--- config.mk ---
export PLATFORM = ihp-sg13g2
export DESIGN_NAME = izigzag_stream_arbiter
export DESIGN_NICKNAME = d
export VERILOG_FILES = /design/src/rtl/izigzag_pkg.sv /design/src/rtl/izigzag_stream_arbiter_rr_pick.sv /design/src/rtl/izigzag_stream_arbiter.sv
export SDC_FILE = /design/constraint.sdc
export NUM_CORES = 1
export LEC_CHECK = 0
export ABC_AREA = 1
export BUFFER_PORTS_ARGS = -buffer_cell sg13g2_buf_2
export CORE_MARGIN = 22
export CORE_UTILIZATION = 30
export DETAILED_ROUTE_END_ITERATION = 10
export PLACE_DENSITY = 0.58
export SETUP_SLACK_MARGIN = 0.05
export SYNTH_ARGS = -nofsm -noshare
export SYNTH_HDL_FRONTEND = slang
export SYNTH_HIERARCHICAL = 1
export SYNTH_SLANG_ARGS = --single-unit
--- constraint.sdc ---
create_clock -name clock -period 1 [get_ports clock]
set_clock_uncertainty 0.15 [all_clocks]
set_input_delay 0.05 -clock clock [delete_from_list [all_inputs] [get_ports clock]]
set_output_delay 0.05 -clock clock [all_outputs]
set_load 0.005 [all_outputs]
--- src/rtl/izigzag_pkg.sv ---
// Shared types and constants for the izigzag stream arbiter.
// Holds the FSM encoding and round-robin index helpers.
package izigzag_pkg;

    localparam int TOKEN_W   = 16;
    localparam int BLOCK_LEN = 64;

    typedef enum logic [1:0] {
        ST_IDLE    = 2'd0,
        ST_PASS    = 2'd1,
        ST_EOS_OUT = 2'd2,
        ST_DONE    = 2'd3
    } arb_state_t;

    function automatic int rr_wrap(input int v, input int n);
        return v % n;
    endfunction

    function automatic int rr_next(input int idx, input int n);
        return rr_wrap(idx + 1, n);
    endfunction

endpackage

--- src/rtl/izigzag_stream_arbiter_rr_pick.sv ---
// Combinational round-robin pick: first requester at or after ptr.
// Lowest distance from ptr wins; hit_o is low when nobody requests.
module stream_rr_pick
    import izigzag_pkg::*;
#(
    parameter int N  = 2,
    parameter int PW = 1
) (
    input  logic [N-1:0]  req_i,
    input  logic [PW-1:0] ptr_i,
    output logic          hit_o,
    output logic [PW-1:0] idx_o
);

    // Walk from the farthest candidate down so the nearest one lands last.
    always_comb begin
        hit_o = 1'b0;
        idx_o = '0;
        for (int k = N - 1; k >= 0; k--) begin
            if (req_i[rr_wrap(int'(ptr_i) + k, N)]) begin
                hit_o = 1'b1;
                idx_o = PW'(rr_wrap(int'(ptr_i) + k, N));
            end
        end
    end

endmodule

--- src/rtl/izigzag_stream_arbiter.sv ---
// Block-granular round-robin merge of N producer token streams
// into the izigzag page input queue, with a single merged eos.
module izigzag_stream_arbiter #(
    parameter int N_IN      = 2,
    parameter int W         = izigzag_pkg::TOKEN_W,
    parameter int BLOCK_LEN = izigzag_pkg::BLOCK_LEN
) (
    input  logic              clock,
    input  logic              reset,
    input  logic [N_IN*W-1:0] in_d,
    input  logic [N_IN-1:0]   in_e,
    input  logic [N_IN-1:0]   in_v,
    output logic [N_IN-1:0]   in_b,
    output logic [W-1:0]      out_d,
    output logic              out_e,
    output logic              out_v,
    input  logic              out_b,
    output logic              done,
    output logic              err
);

    import izigzag_pkg::*;

    localparam int PW = (N_IN > 1) ? $clog2(N_IN) : 1;
    localparam int CW = $clog2(BLOCK_LEN);
    localparam logic [CW-1:0] CNT_LAST = CW'(BLOCK_LEN - 1);

    arb_state_t      state_q, state_d;
    logic [PW-1:0]   ptr_q, ptr_d;
    logic [PW-1:0]   grant_q, grant_d;
    logic [CW-1:0]   cnt_q, cnt_d;
    logic [N_IN-1:0] retired_q, retired_d;
    logic            err_q, err_d;

    logic            pick_hit;
    logic [PW-1:0]   pick_idx;
    logic [PW-1:0]   nxt_ptr;
    logic            g_v;
    logic            g_e;
    logic [W-1:0]    g_d;

    stream_rr_pick #(
        .N  (N_IN),
        .PW (PW)
    ) u_pick (
        .req_i (in_v & ~retired_q),
        .ptr_i (ptr_q),
        .hit_o (pick_hit),
        .idx_o (pick_idx)
    );

    assign nxt_ptr = PW'(rr_next(int'(grant_q), N_IN));
    assign g_v     = in_v[grant_q];
    assign g_e     = in_e[grant_q];
    assign g_d     = in_d[int'(grant_q)*W +: W];
    assign done    = (state_q == ST_DONE);
    assign err     = err_q;

    always_comb begin
        state_d   = state_q;
        ptr_d     = ptr_q;
        grant_d   = grant_q;
        cnt_d     = cnt_q;
        retired_d = retired_q;
        err_d     = err_q;
        out_d     = '0;
        out_e     = 1'b0;
        out_v     = 1'b0;
        in_b      = '1;
        unique case (state_q)
            ST_IDLE: begin
                if (&retired_q) begin
                    state_d = ST_EOS_OUT;
                end else if (pick_hit) begin
                    grant_d = pick_idx;
                    state_d = ST_PASS;
                end
            end
            ST_PASS: begin
                if (g_e) begin
                    // eos is swallowed here; only the merged one goes out
                    in_b[grant_q] = 1'b0;
                    if (g_v) begin
                        retired_d[grant_q] = 1'b1;
                        ptr_d   = nxt_ptr;
                        cnt_d   = '0;
                        state_d = ST_IDLE;
                        if (cnt_q != '0) begin
                            err_d = 1'b1;
                        end
                    end
                end else begin
                    out_d         = g_d;
                    out_v         = g_v;
                    in_b[grant_q] = out_b;
                    if (g_v && !out_b) begin
                        if (cnt_q == CNT_LAST) begin
                            cnt_d   = '0;
                            ptr_d   = nxt_ptr;
                            state_d = ST_IDLE;
                        end else begin
                            cnt_d = cnt_q + 1'b1;
                        end
                    end
                end
            end
            ST_EOS_OUT: begin
                out_v = 1'b1;
                out_e = 1'b1;
                if (!out_b) begin
                    state_d = ST_DONE;
                end
            end
            ST_DONE: begin
            end
            default: begin
                state_d = ST_IDLE;
            end
        endcase
    end

    always_ff @(posedge clock or posedge reset) begin
        if (reset) begin
            state_q   <= ST_IDLE;
            ptr_q     <= '0;
            grant_q   <= '0;
            cnt_q     <= '0;
            retired_q <= '0;
            err_q     <= 1'b0;
        end else begin
            state_q   <= state_d;
            ptr_q     <= ptr_d;
            grant_q   <= grant_d;
            cnt_q     <= cnt_d;
            retired_q <= retired_d;
            err_q     <= err_d;
        end
    end

endmodule

Word level (Yosys, flattened, before mapping)
Index checks and enable logic that the tools add are counted.
{"block": "classes", "add_sub_neg": 3, "n_reduce_logical": 15, "n_mux": 38, "n_shift": 1, "n_lt_le_gt_ge": 4, "bitwise_logic": 7, "eq_ne": 10}
{"op": "16-bit two-way mux", "n": 2}
{"op": "32-bit by 6-bit variable part select with 16-bit output", "n": 1}
{"op": "6-bit two-way mux", "n": 4}
{"op": "1-bit two-way mux", "n": 20}
{"op": "2-bit two-way mux", "n": 9}
{"op": "3-bit != test (second input constant)", "n": 4}
{"op": "3-bit AND reduction", "n": 3}
{"op": "4-bit AND reduction", "n": 2}
{"op": "6-bit by 1-bit adder with 6-bit output (second input constant)", "n": 1}
{"op": "6-bit equality test (second input constant)", "n": 1}
{"op": "2-bit case mux with 3 select lines", "n": 1}
{"op": "6-bit AND reduction", "n": 1}
{"op": "6-bit nonzero test", "n": 1}
{"op": "2-bit equality test (second input constant)", "n": 2}
{"op": "1-bit by 2-bit less-than comparator with 1-bit output (second input constant)", "n": 2}
{"op": "2-bit != test (second input constant)", "n": 2}
{"op": "2-bit inverter", "n": 2}
{"op": "2-bit bitwise OR", "n": 2}
{"op": "2-bit nonzero test", "n": 2}
{"op": "2-bit by 3-bit less-than comparator with 1-bit output (second input constant)", "n": 1}
{"op": "3-bit nonzero test", "n": 1}
{"op": "1-bit adder (second input constant)", "n": 2}
{"op": "2-bit AND", "n": 1}
{"op": "2-bit by 1-bit equality test with 1-bit output (second input constant)", "n": 1}
{"op": "9 further kinds", "n": 10}
{"block": "word_totals", "out_inout_bits": 22, "reg_bits": 13, "in_bits": 39}

Logic depth before layout (Yosys ltp)
Gate-level depths: netlist (run 1).
{"block": "depth", "ltp_word": 10, "mapped_depth": 8}

Modules after synthesis
The synthesis (run 1) kept the hierarchy.
{"mod": "izigzag_stream_arbiter", "n_inst": 1, "seq_area_each_um2": 636.9, "area_per_inst_um2": 1740.0, "cells_each": 147}
{"mod": "stream_rr_pick", "n_inst": 1, "seq_area_each_um2": 0.0, "area_per_inst_um2": 41.7, "cells_each": 4}

Worst setup path before layout (run 1)
OpenSTA, ideal clock, no wires.
{"block": "synth_timing", "path_kind": "reg2reg", "from": "reg grant_q", "to": "reg ptr_q", "synth_period_minus_slack_ps": 1102, "stages_incl_launch_ff": 8, "setup_slack_ps": -102, "arrival_ps": 833, "setup_time_ps": 119, "cell_sequence": "dfrbpq_1 buf_8 o21ai_1 nand3_1 inv_4 nand2_2 nand2_1 nand2_1"}
{"block": "synth_between", "elab_chain_cells": 5, "word_cells_on_any_way": 14, "cone_classes": "add/sub: 1; eq/ne: 1; mux: 8; reduce/logical: 4"}
{"element": "start, declared", "line_no": "izigzag_stream_arbiter.sv:30", "text": "logic [PW-1:0] grant_q, grant_d;"}
{"element": "start signal, assigned", "line_no": "izigzag_stream_arbiter.sv:133", "text": "grant_q <= grant_d;"}
{"element": "1-bit two-way mux (implied by the code) (2 in series)", "line_no": "izigzag_stream_arbiter.sv:53", "text": "assign g_v = in_v[grant_q];"}
{"element": "1-bit logical AND", "line_no": "izigzag_stream_arbiter.sv:96", "text": "if (g_v && !out_b) begin"}
{"element": "2-bit nonzero test (no line)"}
{"element": "4-bit AND reduction (no line)"}
{"element": "end signal, assigned", "line_no": "izigzag_stream_arbiter.sv:132", "text": "ptr_q <= ptr_d;"}
{"element": "end, declared", "line_no": "izigzag_stream_arbiter.sv:29", "text": "logic [PW-1:0] ptr_q, ptr_d;"}
Several ways; a longest one is shown, not always the timed one. The select of a mux whose other input is x is not followed.
A chain may end at the register's enable or synchronous reset.

Final worst setup path (run 1)
{"block": "layout_timing", "from": "reg grant_q", "to": "out out_d[10]"}
{"block": "layout_between", "elab_chain_cells": 4, "word_cells_on_any_way": 5, "cone_classes": "shift: 1; mux: 4"}
{"element": "parallel branches: the longest is 2 deep, another holds 32-bit by 6-bit variable part select with 16-bit output"}
{"element": "16-bit two-way mux *", "line_no": "izigzag_stream_arbiter.sv:80", "text": "if (g_e) begin"}
{"element": "16-bit two-way mux *", "line_no": "izigzag_stream_arbiter.sv:70", "text": "unique case (state_q)"}
{"element": "end, declared", "line_no": "izigzag_stream_arbiter.sv:14", "text": "output logic [W-1:0] out_d,"}
Every way passes the cells marked *. The select of a mux whose other input is x is not followed.

==> results of run 1 <==
==> power breakdown <==
| group | total [mW] | switching (mW) | internal, mW |
|---|---|---|---|
| sequential | 1.04 | 0.0732 | 0.963 |
| combinational | 1.27 | 0.663 | 0.607 |
| clock | 0.224 | 0.110 | 0.114 |
| total | 2.53 | 0.847 | 1.68 |
==> routing by layer <==
layer / vias up / track usage (%) / wire length, µm
Metal5: - / 0 / 0
Metal4: 0 / 0 / 7
Metal3: 2 / 5.98 / 1680
Metal2: 523 / 16.2 / 3860
Metal1: 701 / - / -
==> what timing repair did <==
action / CTS / global route
endpoints found under the setup margin: 31 / 31
resized for setup: 33 / 21
endpoints found under the hold margin: 0 / 0
setup buffers: 16 / 4
pin swaps: 7 / 9
==> registers in the layout, summed over array words and instances, names as in the netlist <==
name,flops
err,1
grant_q,1
retired_q,2
ptr_q,1
state_q,2
cnt_q,6
==> worst max-delay path by stage <==
stage / cells after the start / to / slack (ns) / start
6_report: 8 / out_d[10] / -0.15 / grant_q$_DFFE_PP0P_
5_1_grt: 7 / out_v / -0.24 / grant_q$_DFFE_PP0P_
4_1_cts: 8 / out_d[9] / -0.14 / grant_q$_DFFE_PP0P_
3_5_place_dp: 8 / cnt_q[4]$_DFFE_PP0P_ / -0.03 / grant_q$_DFFE_PP0P_
3_3_place_gp: 7 / cnt_q[5]$_DFFE_PP0P_ / -0.002 / state_q[0]$_DFFE_PP0P_
2_1_floorplan: 6 / cnt_q[2]$_DFFE_PP0P_ / -0.07 / grant_q$_DFFE_PP0P_
==> cells in the mapped netlist (all sizes together) (2+ instances only) <==
| master | number |
|---|---|
| a21o | 4 |
| nor3 | 2 |
| nand2 | 50 |
| buf | 5 |
| nand2b | 4 |
| nor2b | 5 |
| dfrbpq | 13 |
| o21ai | 5 |
| a21oi | 28 |
| nand3 | 7 |
| nor2 | 8 |
| inv | 17 |
==> cell usage in the layout, fill, tap and decap left out, types with 2 or more instances in the layout <==
| master | netlist | layout |
|---|---|---|
| nor2_1 | 7 | 4 |
| nor3_2 | 0 | 2 |
| buf_2 | 1 | 67 |
| nor2b_1 | 5 | 5 |
| nor2_2 | 1 | 4 |
| buf_8 | 1 | 7 |
| nand2_2 | 2 | 12 |
| inv_1 | 14 | 12 |
| dfrbpq_1 | 13 | 12 |
| inv_2 | 1 | 4 |
| nand3_1 | 7 | 7 |
| buf_1 | 3 | 26 |
| buf_4 | 0 | 4 |
| o21ai_1 | 5 | 5 |
| nand2_1 | 48 | 38 |
| nand2b_1 | 4 | 4 |
| a21o_1 | 4 | 4 |
| a21oi_1 | 27 | 10 |
| a21oi_2 | 1 | 18 |
==> area by class of cell <==
| type | count | area share (%) |
|---|---|---|
| Multi-Input combinational cell | 116 | 39.0 |
| Timing Repair Buffer | 101 | 33.4 |
| Sequential cell | 13 | 21.9 |
| Inverter | 17 | 4.04 |
| Clock buffer | 3 | 1.49 |
| Clock inverter | 1 | 0.186 |
==> metrics by stage <==
stage	instance area (µm²)	TNS [ns]	instances	power [mW]	utilization [%]
3_3_place_gp	2520	-0.00356	234	1.97	43.4
4_1_cts	2820	-2.81	248	2.42	48.6
6_report	2920	-3.13	251	2.53	50.3
2_1_floorplan	1790	-0.401	151	1.60	-
3_5_place_dp	2520	-0.0636	234	1.97	43.4
5_1_grt	2920	-5.22	251	2.70	50.3
==> worst max-delay path: stages, from the launching register on <==
cell and delay, ns:
dfrbpq_2 0.22, inv_2 0.04, nand2_2 0.03, nand2_2 0.05, inv_2 0.04, nand2_2 0.11
buf_8 0.13, a21oi_2 0.06, buf_2 0.09
==> kinds of logic after synthesis <==
family / after synthesis
buffers and inverters: 22
flip-flops: 13
AND/OR/NAND/NOR: 79
AO/OA/AOI/OAI: 37
==> metrics, run 1 <==
Worst EP arrival 0.95 ns; worst slack, placed -0.0342 ns; f_max 873 MHz; Relative slew margins 93.0%; Ys Warns 4; xor-xnor portion of the synthesized cell area 0%; CP Max Fanout 8; HPWL after DPL 4610 µm; Final Hold Vio Count 0; Yosys top cell by area dfrbpq_1; Total Wirelength 5550 µm; Worst Setup Path Type reg2out; compound-gate portion of the synthesized area 20.0%; Post-Synthesis Net Count 190; Iter 0 DRT Violations 28; Worst Tran Pin Value 0.176 ns; vias in the first global route 1,204; register area share after synthesis 35.7%; routed vias/inst 4.88; Critical Path RT 0.80 ns; H-tree depth 1; crit path launch type flop; max-fanout violation count 0; CTS root buffer buf_4; R2R depth 6; Num CTS Buffers 3; Final Wtd Congestion 0.457; Mean Syn Cell Area 11.8 µm²; area grow syn2layout 64.0%; diodes inserted 0; Die Ht 121 µm; grt ovf 0; Tap Cells 0; global-route wire length before repair 8240 µm; Slew Limit Fails 0; crit path capture type output pin; Skew-Pair Late Insertion Delay 0.17 ns; post-synthesis simple-gate area fraction 35.3%; clk buf depth 2; std cell rows 20; Synth Flop Type dfrbpq_1; Top-Level Pins 61; R2R Path End cnt_q[0]$_DFFE_PP0P_; Pleak 196 nW; DRT antenna net count 0; top cells by area, synth dfrbpq_1 36%, nand2_1 20%, a21oi_1 14%; drt pass-1 iters 4; clock-pin slew on the worst setup and hold paths 0.05 ns; mux contribution to synthesized area 0%; setup slack, reg-to-reg -0.09 ns; Syn Inst Count 151; largest net degree at the start of global routing 9; Syn Std Cell Area 1780 µm²; Final setup viols 30; Final Cycle Share 115%; width of the die 121 µm; wire per inst 22.1 µm; post-layout net count 291; Fillers 367; P per Cell Area 866 nW/µm²; DRC 0; DIE AREA 14,700 µm²; FF-to-FF Start grant_q$_DFFE_PP0P_; Hold Crit Class in2async; max cap viols 0; Vias 1,226; layout cell share with drive strength beyond 1 48.2%; Core Box Area 5810 µm²; gr usage total 5.20%; status finished with violations; area occupied by multi-input gates 1140 µm²; largest family of logic cells by synthesized area simple AND/OR/NAND/NOR gates; CTS tree done; unrepaired setup endpoints after global routing true; failing checks setup timing; Setup WS post-layout -0.146 ns; Synth Register Bits 13; initial antenna violation count 0; Worst VDD drop 11.2 mV; final hold slack 0.0619 ns; CTS Hold Buffers Added 0; library cells used by synthesis 22; IO buf count 60; Initial Util 30.7%; Yosys top cell area share 35.7%; Sink Count 13; min Tclk post-route 1.15 ns; sequential cell area 639 µm²
Power figures use the tool's default switching activity.
==> inputs of run 2 (changes only) <==
--- a/config.mk
+++ b/config.mk
@@ -7,10 +7,12 @@
 export LEC_CHECK = 0
 export ABC_AREA = 1
 export BUFFER_PORTS_ARGS = -buffer_cell sg13g2_buf_2
+export CELL_PAD_IN_SITES_DETAIL_PLACEMENT = 2
+export CELL_PAD_IN_SITES_GLOBAL_PLACEMENT = 2
 export CORE_MARGIN = 22
-export CORE_UTILIZATION = 30
+export CORE_UTILIZATION = 22
 export DETAILED_ROUTE_END_ITERATION = 10
-export PLACE_DENSITY = 0.58
+export PLACE_DENSITY = 0.75
 export SETUP_SLACK_MARGIN = 0.05
 export SYNTH_ARGS = -nofsm -noshare
 export SYNTH_HDL_FRONTEND = slang
==> metrics, run 2 (same netlist as run 1, synthesis figures left out) <==
status finished with violations; failing checks setup timing; wire per inst 29.1 µm; Top reg by flops cnt_q; max cap viols 0; HPWL after DPL 5550 µm; DRT antenna net count 0; Top-Level Pins 61; CTS root buffer buf_4; f_max 816 MHz; global-route wire length before repair 11,200 µm; initial antenna violation count 0; unrepaired setup endpoints after global routing true; layout cell share with drive strength beyond 1 50.2%; DIE AREA 18,000 µm²; Largest register FFs 6; fin util 38.7%; vias in the first global route 1,490; std cell rows 23; min Tclk post-route 1.23 ns; Total Wirelength 7720 µm; Pleak 308 nW; Final Wtd Congestion 0.496; Vias 1,400; IO buf count 60; Worst Tran Pin Value 0.190 ns; worst slack, placed -0.0486 ns; Core Box Area 7800 µm²; clock-pin slew on the worst setup and hold paths 0.05 ns; Iter 0 DRT Violations 62; Tap Cells 0; most common cell after layout, fill and taps aside buf_2; Slew Limit Fails 0; drt pass-1 iters 4; placed cells 237; Skew-Pair Late Insertion Delay 0.18 ns; highest-count cells in the layout ignoring fill and taps 72 x buf_2, 38 x buf_1, 37 x nand2_1, 20 x a21oi_2, 13 x nand2_2; Initial Util 22.8%; clk buf depth 2; Design Area, Final 3020 µm²; max-fanout violation count 0; crit path launch type flop; width of the die 134 µm; grt ovf 0; diodes inserted 0; post-layout net count 305; H-tree depth 1; CTS tree done; Num CTS Buffers 3; P per Cell Area 887 nW/µm²; crit path capture type flop; DRC 0; Final setup viols 30; routed vias/inst 5.28; Worst VDD drop 4.48 mV; Area after DPL 2530 µm²; Worst Setup Path Type reg2reg; Non-Filler Instances 265; gr usage total 5.77%; Critical Path RT 0.92 ns; Largest regs cnt_q: 6 flops, retired_q: 2 flops, state_q: 2 flops; largest net degree at the start of global routing 9; Relative slew margins 92.4%; Die Ht 134 µm; total power 2.68 mW; area grow syn2layout 69.4%; Hold Crit Class in2async; CP Max Fanout 5; Final Hold Vio Count 0; Sink Count 13; Worst EP arrival 1.14 ns; Setup WS post-layout -0.225 ns; Final Cycle Share 123%
==> run 2: changes by cell type in the layout (fill, tap and decap cells not counted), moves of 3 or more <==
cell / before / now
buf_1: 26 / 38
buf_2: 67 / 72
buf_8: 7 / 4
dfrbpq_1: 12 / 9
dfrbpq_2: 1 / 4
==> run 2: worst paths after layout <==
| kind | slack [ns] | cells past startpoint | to | from |
|---|---|---|---|---|
| min reg2reg | 0.15 | 1 | err$_DFFE_PP0P_ | err$_DFFE_PP0P_ |
| min in group clock | 0.10 | 5 | state_q[0]$_DFFE_PP0P_ | out_b |
| max in group asynchronous | 0.43 | 3 | cnt_q[0]$_DFFE_PP0P_ | reset |
| min | 0.07 | 2 | err$_DFFE_PP0P_ | reset |
| max | -0.23 | 7 | retired_q[0]$_DFFE_PP0P_ | grant_q$_DFFE_PP0P_ |
| max reg2reg | -0.23 | 7 | retired_q[0]$_DFFE_PP0P_ | grant_q$_DFFE_PP0P_ |
==> run 2: final cells by class <==
| class | instances | area (µm²) |
|---|---|---|
| timing repair buffer | 115 | 1040 |
| fill | 582 | 4780 |
| inverter | 17 | 125 |
| multi-input combinational | 116 | 1160 |
| clock buffer | 3 | 43.5 |
| sequential | 13 | 644 |
| clock inverter | 1 | 5.44 |
==> run 2: repair_timing <==
item | in CTS | in global routing
pin swaps | 11 | 11
endpoints found under the setup margin | 32 | 33
hold buffers | 0 | 0
setup buffers | 20 | 10
gates resized for setup | 53 | 11
==> run 2: critical path: stages, from the launching register on <==
cell,delay [ns]
dfrbpq_2,0.21
buf_1,0.08
o21ai_1,0.17
nand2_1,0.10
buf_1,0.09
buf_1,0.08
nor2_2,0.09
a21o_1,0.12
==> run 2: per-stage QoR <==
step | hold WS [ns] | TNS, ns
floorplan | 0.0308 | -0.401
global placement | 0.127 | -0.115
detailed placement | 0.128 | -0.421
CTS | 0.0814 | -3.23
global route | 0.0869 | -8.16
finish | 0.0669 | -5.60
==> run 2: power by group <==
part           switching (mW)  total, mW  internal (mW)
logic                   0.786       1.38          0.595
registers              0.0857       1.06          0.970
clock network           0.128      0.243          0.114
==> run 2: per-layer routing <==
metal | wire [µm] | track usage (%)
Metal5 | 0 | 0
Metal4 | 72 | 0
Metal3 | 2580 | 6.81
Metal2 | 5070 | 17.7
==> inputs of run 3 (changes only) <==
==> constraint.sdc (replaced) <==
create_clock -name clock -period 1 [get_ports clock]
set_clock_uncertainty 0.15 [all_clocks]
set_input_delay 0.2 -clock clock [delete_from_list [all_inputs] [get_ports clock]]
set_output_delay 0.2 -clock clock [all_outputs]
set_load 0.005 [all_outputs]
==> metrics, run 3 (same netlist as run 1, synthesis figures left out) <==
Relative slew margins 93.1%; unrepaired setup endpoints after global routing true; Worst Tran Pin Value 0.172 ns; wire per inst 27.3 µm; f_max 724 MHz; Slew Limit Fails 0; Final Cycle Share 138%; CTS tree done; max-fanout violation count 0; Hold Crit Class reg2reg; FF-to-FF Start grant_q$_DFFE_PP0P_; CTS Hold Buffers Added 0; sequential cell area 640 µm²; failing checks setup timing; crit path capture type output pin; Largest regs cnt_q: 6 flops, retired_q: 2 flops, state_q: 2 flops; crit path launch type flop; Setup WS post-layout -0.382 ns; width of the die 134 µm; worst slack, placed -0.219 ns; CP Max Fanout 4; initial antenna violation count 0; Total Wirelength 7340 µm; Sink Count 13; fin util 39.4%; Fillers 572; status finished with violations; DRT antenna net count 0; Worst EP arrival 1.03 ns; Final setup viols 31; Worst Hold Depth 1; P per Cell Area 849 nW/µm²; Iter 0 DRT Violations 27; R2R Path End ptr_q$_DFFE_PP0P_; HPWL after DPL 5510 µm; grt ovf 0; layout cell share with drive strength beyond 1 51.3%; area grow syn2layout 72.6%; area occupied by multi-input gates 1170 µm²; final setup TNS -9.38 ns; Final Hold Vio Count 0; clk buf depth 2; gr usage total 5.61%; post-layout net count 309; drt pass-1 iters 4; most common cell after layout, fill and taps aside buf_2; Core Box Area 7800 µm²; hold path start err$_DFFE_PP0P_; Die Ht 134 µm; IO buf count 60; Largest register FFs 6; std cell rows 23; Worst Setup Path Type reg2out; Vias 1,419; DIE AREA 18,000 µm²; setup slack, reg-to-reg -0.32 ns; Initial Util 22.8%; Top-Level Pins 61; Skew-Pair Late Insertion Delay 0.18 ns; R2R depth 10; final hold slack 0.137 ns; H-tree depth 1; highest-count cells in the layout ignoring fill and taps 75 x buf_2, 38 x buf_1, 37 x nand2_1, 23 x a21oi_2, 13 x nand2_2; end point of the worst hold path err$_DFFE_PP0P_; clock-pin slew on the worst setup and hold paths 0.05 ns; Final Wtd Congestion 0.516; CTS root buffer buf_4; max cap viols 0; Top reg by flops cnt_q; largest net degree at the start of global routing 9; Pleak 308 nW; diodes inserted 0; min Tclk post-route 1.38 ns; Worst VDD drop 5.58 mV; global-route wire length before repair 11,000 µm; DRC 0; Critical Path RT 0.65 ns; vias in the first global route 1,513; Tap Cells 0; Num CTS Buffers 3; routed vias/inst 5.28
==> run 3: power breakdown <==
| group | internal [mW] | switching, mW | total, mW |
|---|---|---|---|
| logic | 0.585 | 0.737 | 1.32 |
| registers | 0.967 | 0.0949 | 1.06 |
| clock network | 0.114 | 0.115 | 0.229 |
| total | 1.67 | 0.946 | 2.61 |
==> run 3: cell type report <==
class | count | share of cell area [%]
timing repair buffer | 119 | 35.4
clock buffer | 3 | 1.42
multi-input combinational | 116 | 38.2
sequential | 13 | 20.8
inverter | 17 | 4.01
clock inverter | 1 | 0.177
==> run 3: layer usage <==
layer	track usage, %	wire, µm	part of all wire (%)	vias to the layer above
Metal5	0	0	0	-
Metal2	16.7	4600	63	669
Metal3	7.00	2600	35	12
Metal1	-	-	-	738
Metal4	0	137	1.9	0
==> run 3: worst max path at each step <==
stage | from | endpoint | slack [ns]
after floorplan | grant_q$_DFFE_PP0P_ | cnt_q[2]$_DFFE_PP0P_ | -0.07
after global placement | grant_q$_DFFE_PP0P_ | out_d[0] | -0.20
after detailed placement | grant_q$_DFFE_PP0P_ | out_d[11] | -0.22
after CTS | grant_q$_DFFE_PP0P_ | out_d[6] | -0.32
after global routing | grant_q$_DFFE_PP0P_ | out_d[6] | -0.44
final | grant_q$_DFFE_PP0P_ | out_v | -0.38
==> run 3: repair_timing <==
| action | CTS | global route |
|---|---|---|
| endpoints found under the hold margin | 0 | 0 |
| resized for setup | 52 | 13 |
| setup buffers | 19 | 10 |
| setup endpoints to repair | 33 | 33 |
| pin swaps | 10 | 8 |
==> run 3: critical path: stages, from the launching register on <==
cell and delay, ns:
dfrbpq_2 0.23, buf_8 0.09, o21ai_1 0.16, nand2_1 0.11, o21ai_1 0.14, buf_2 0.11
==> run 3: per-stage QoR <==
step	instances	power (mW)	cell area, µm²
after global routing	269	2.80	3080
after CTS	264	2.52	2990
after global placement	243	1.99	2570
after detailed placement	243	2.03	2570
final	269	2.61	3080
after floorplan	151	1.61	1810
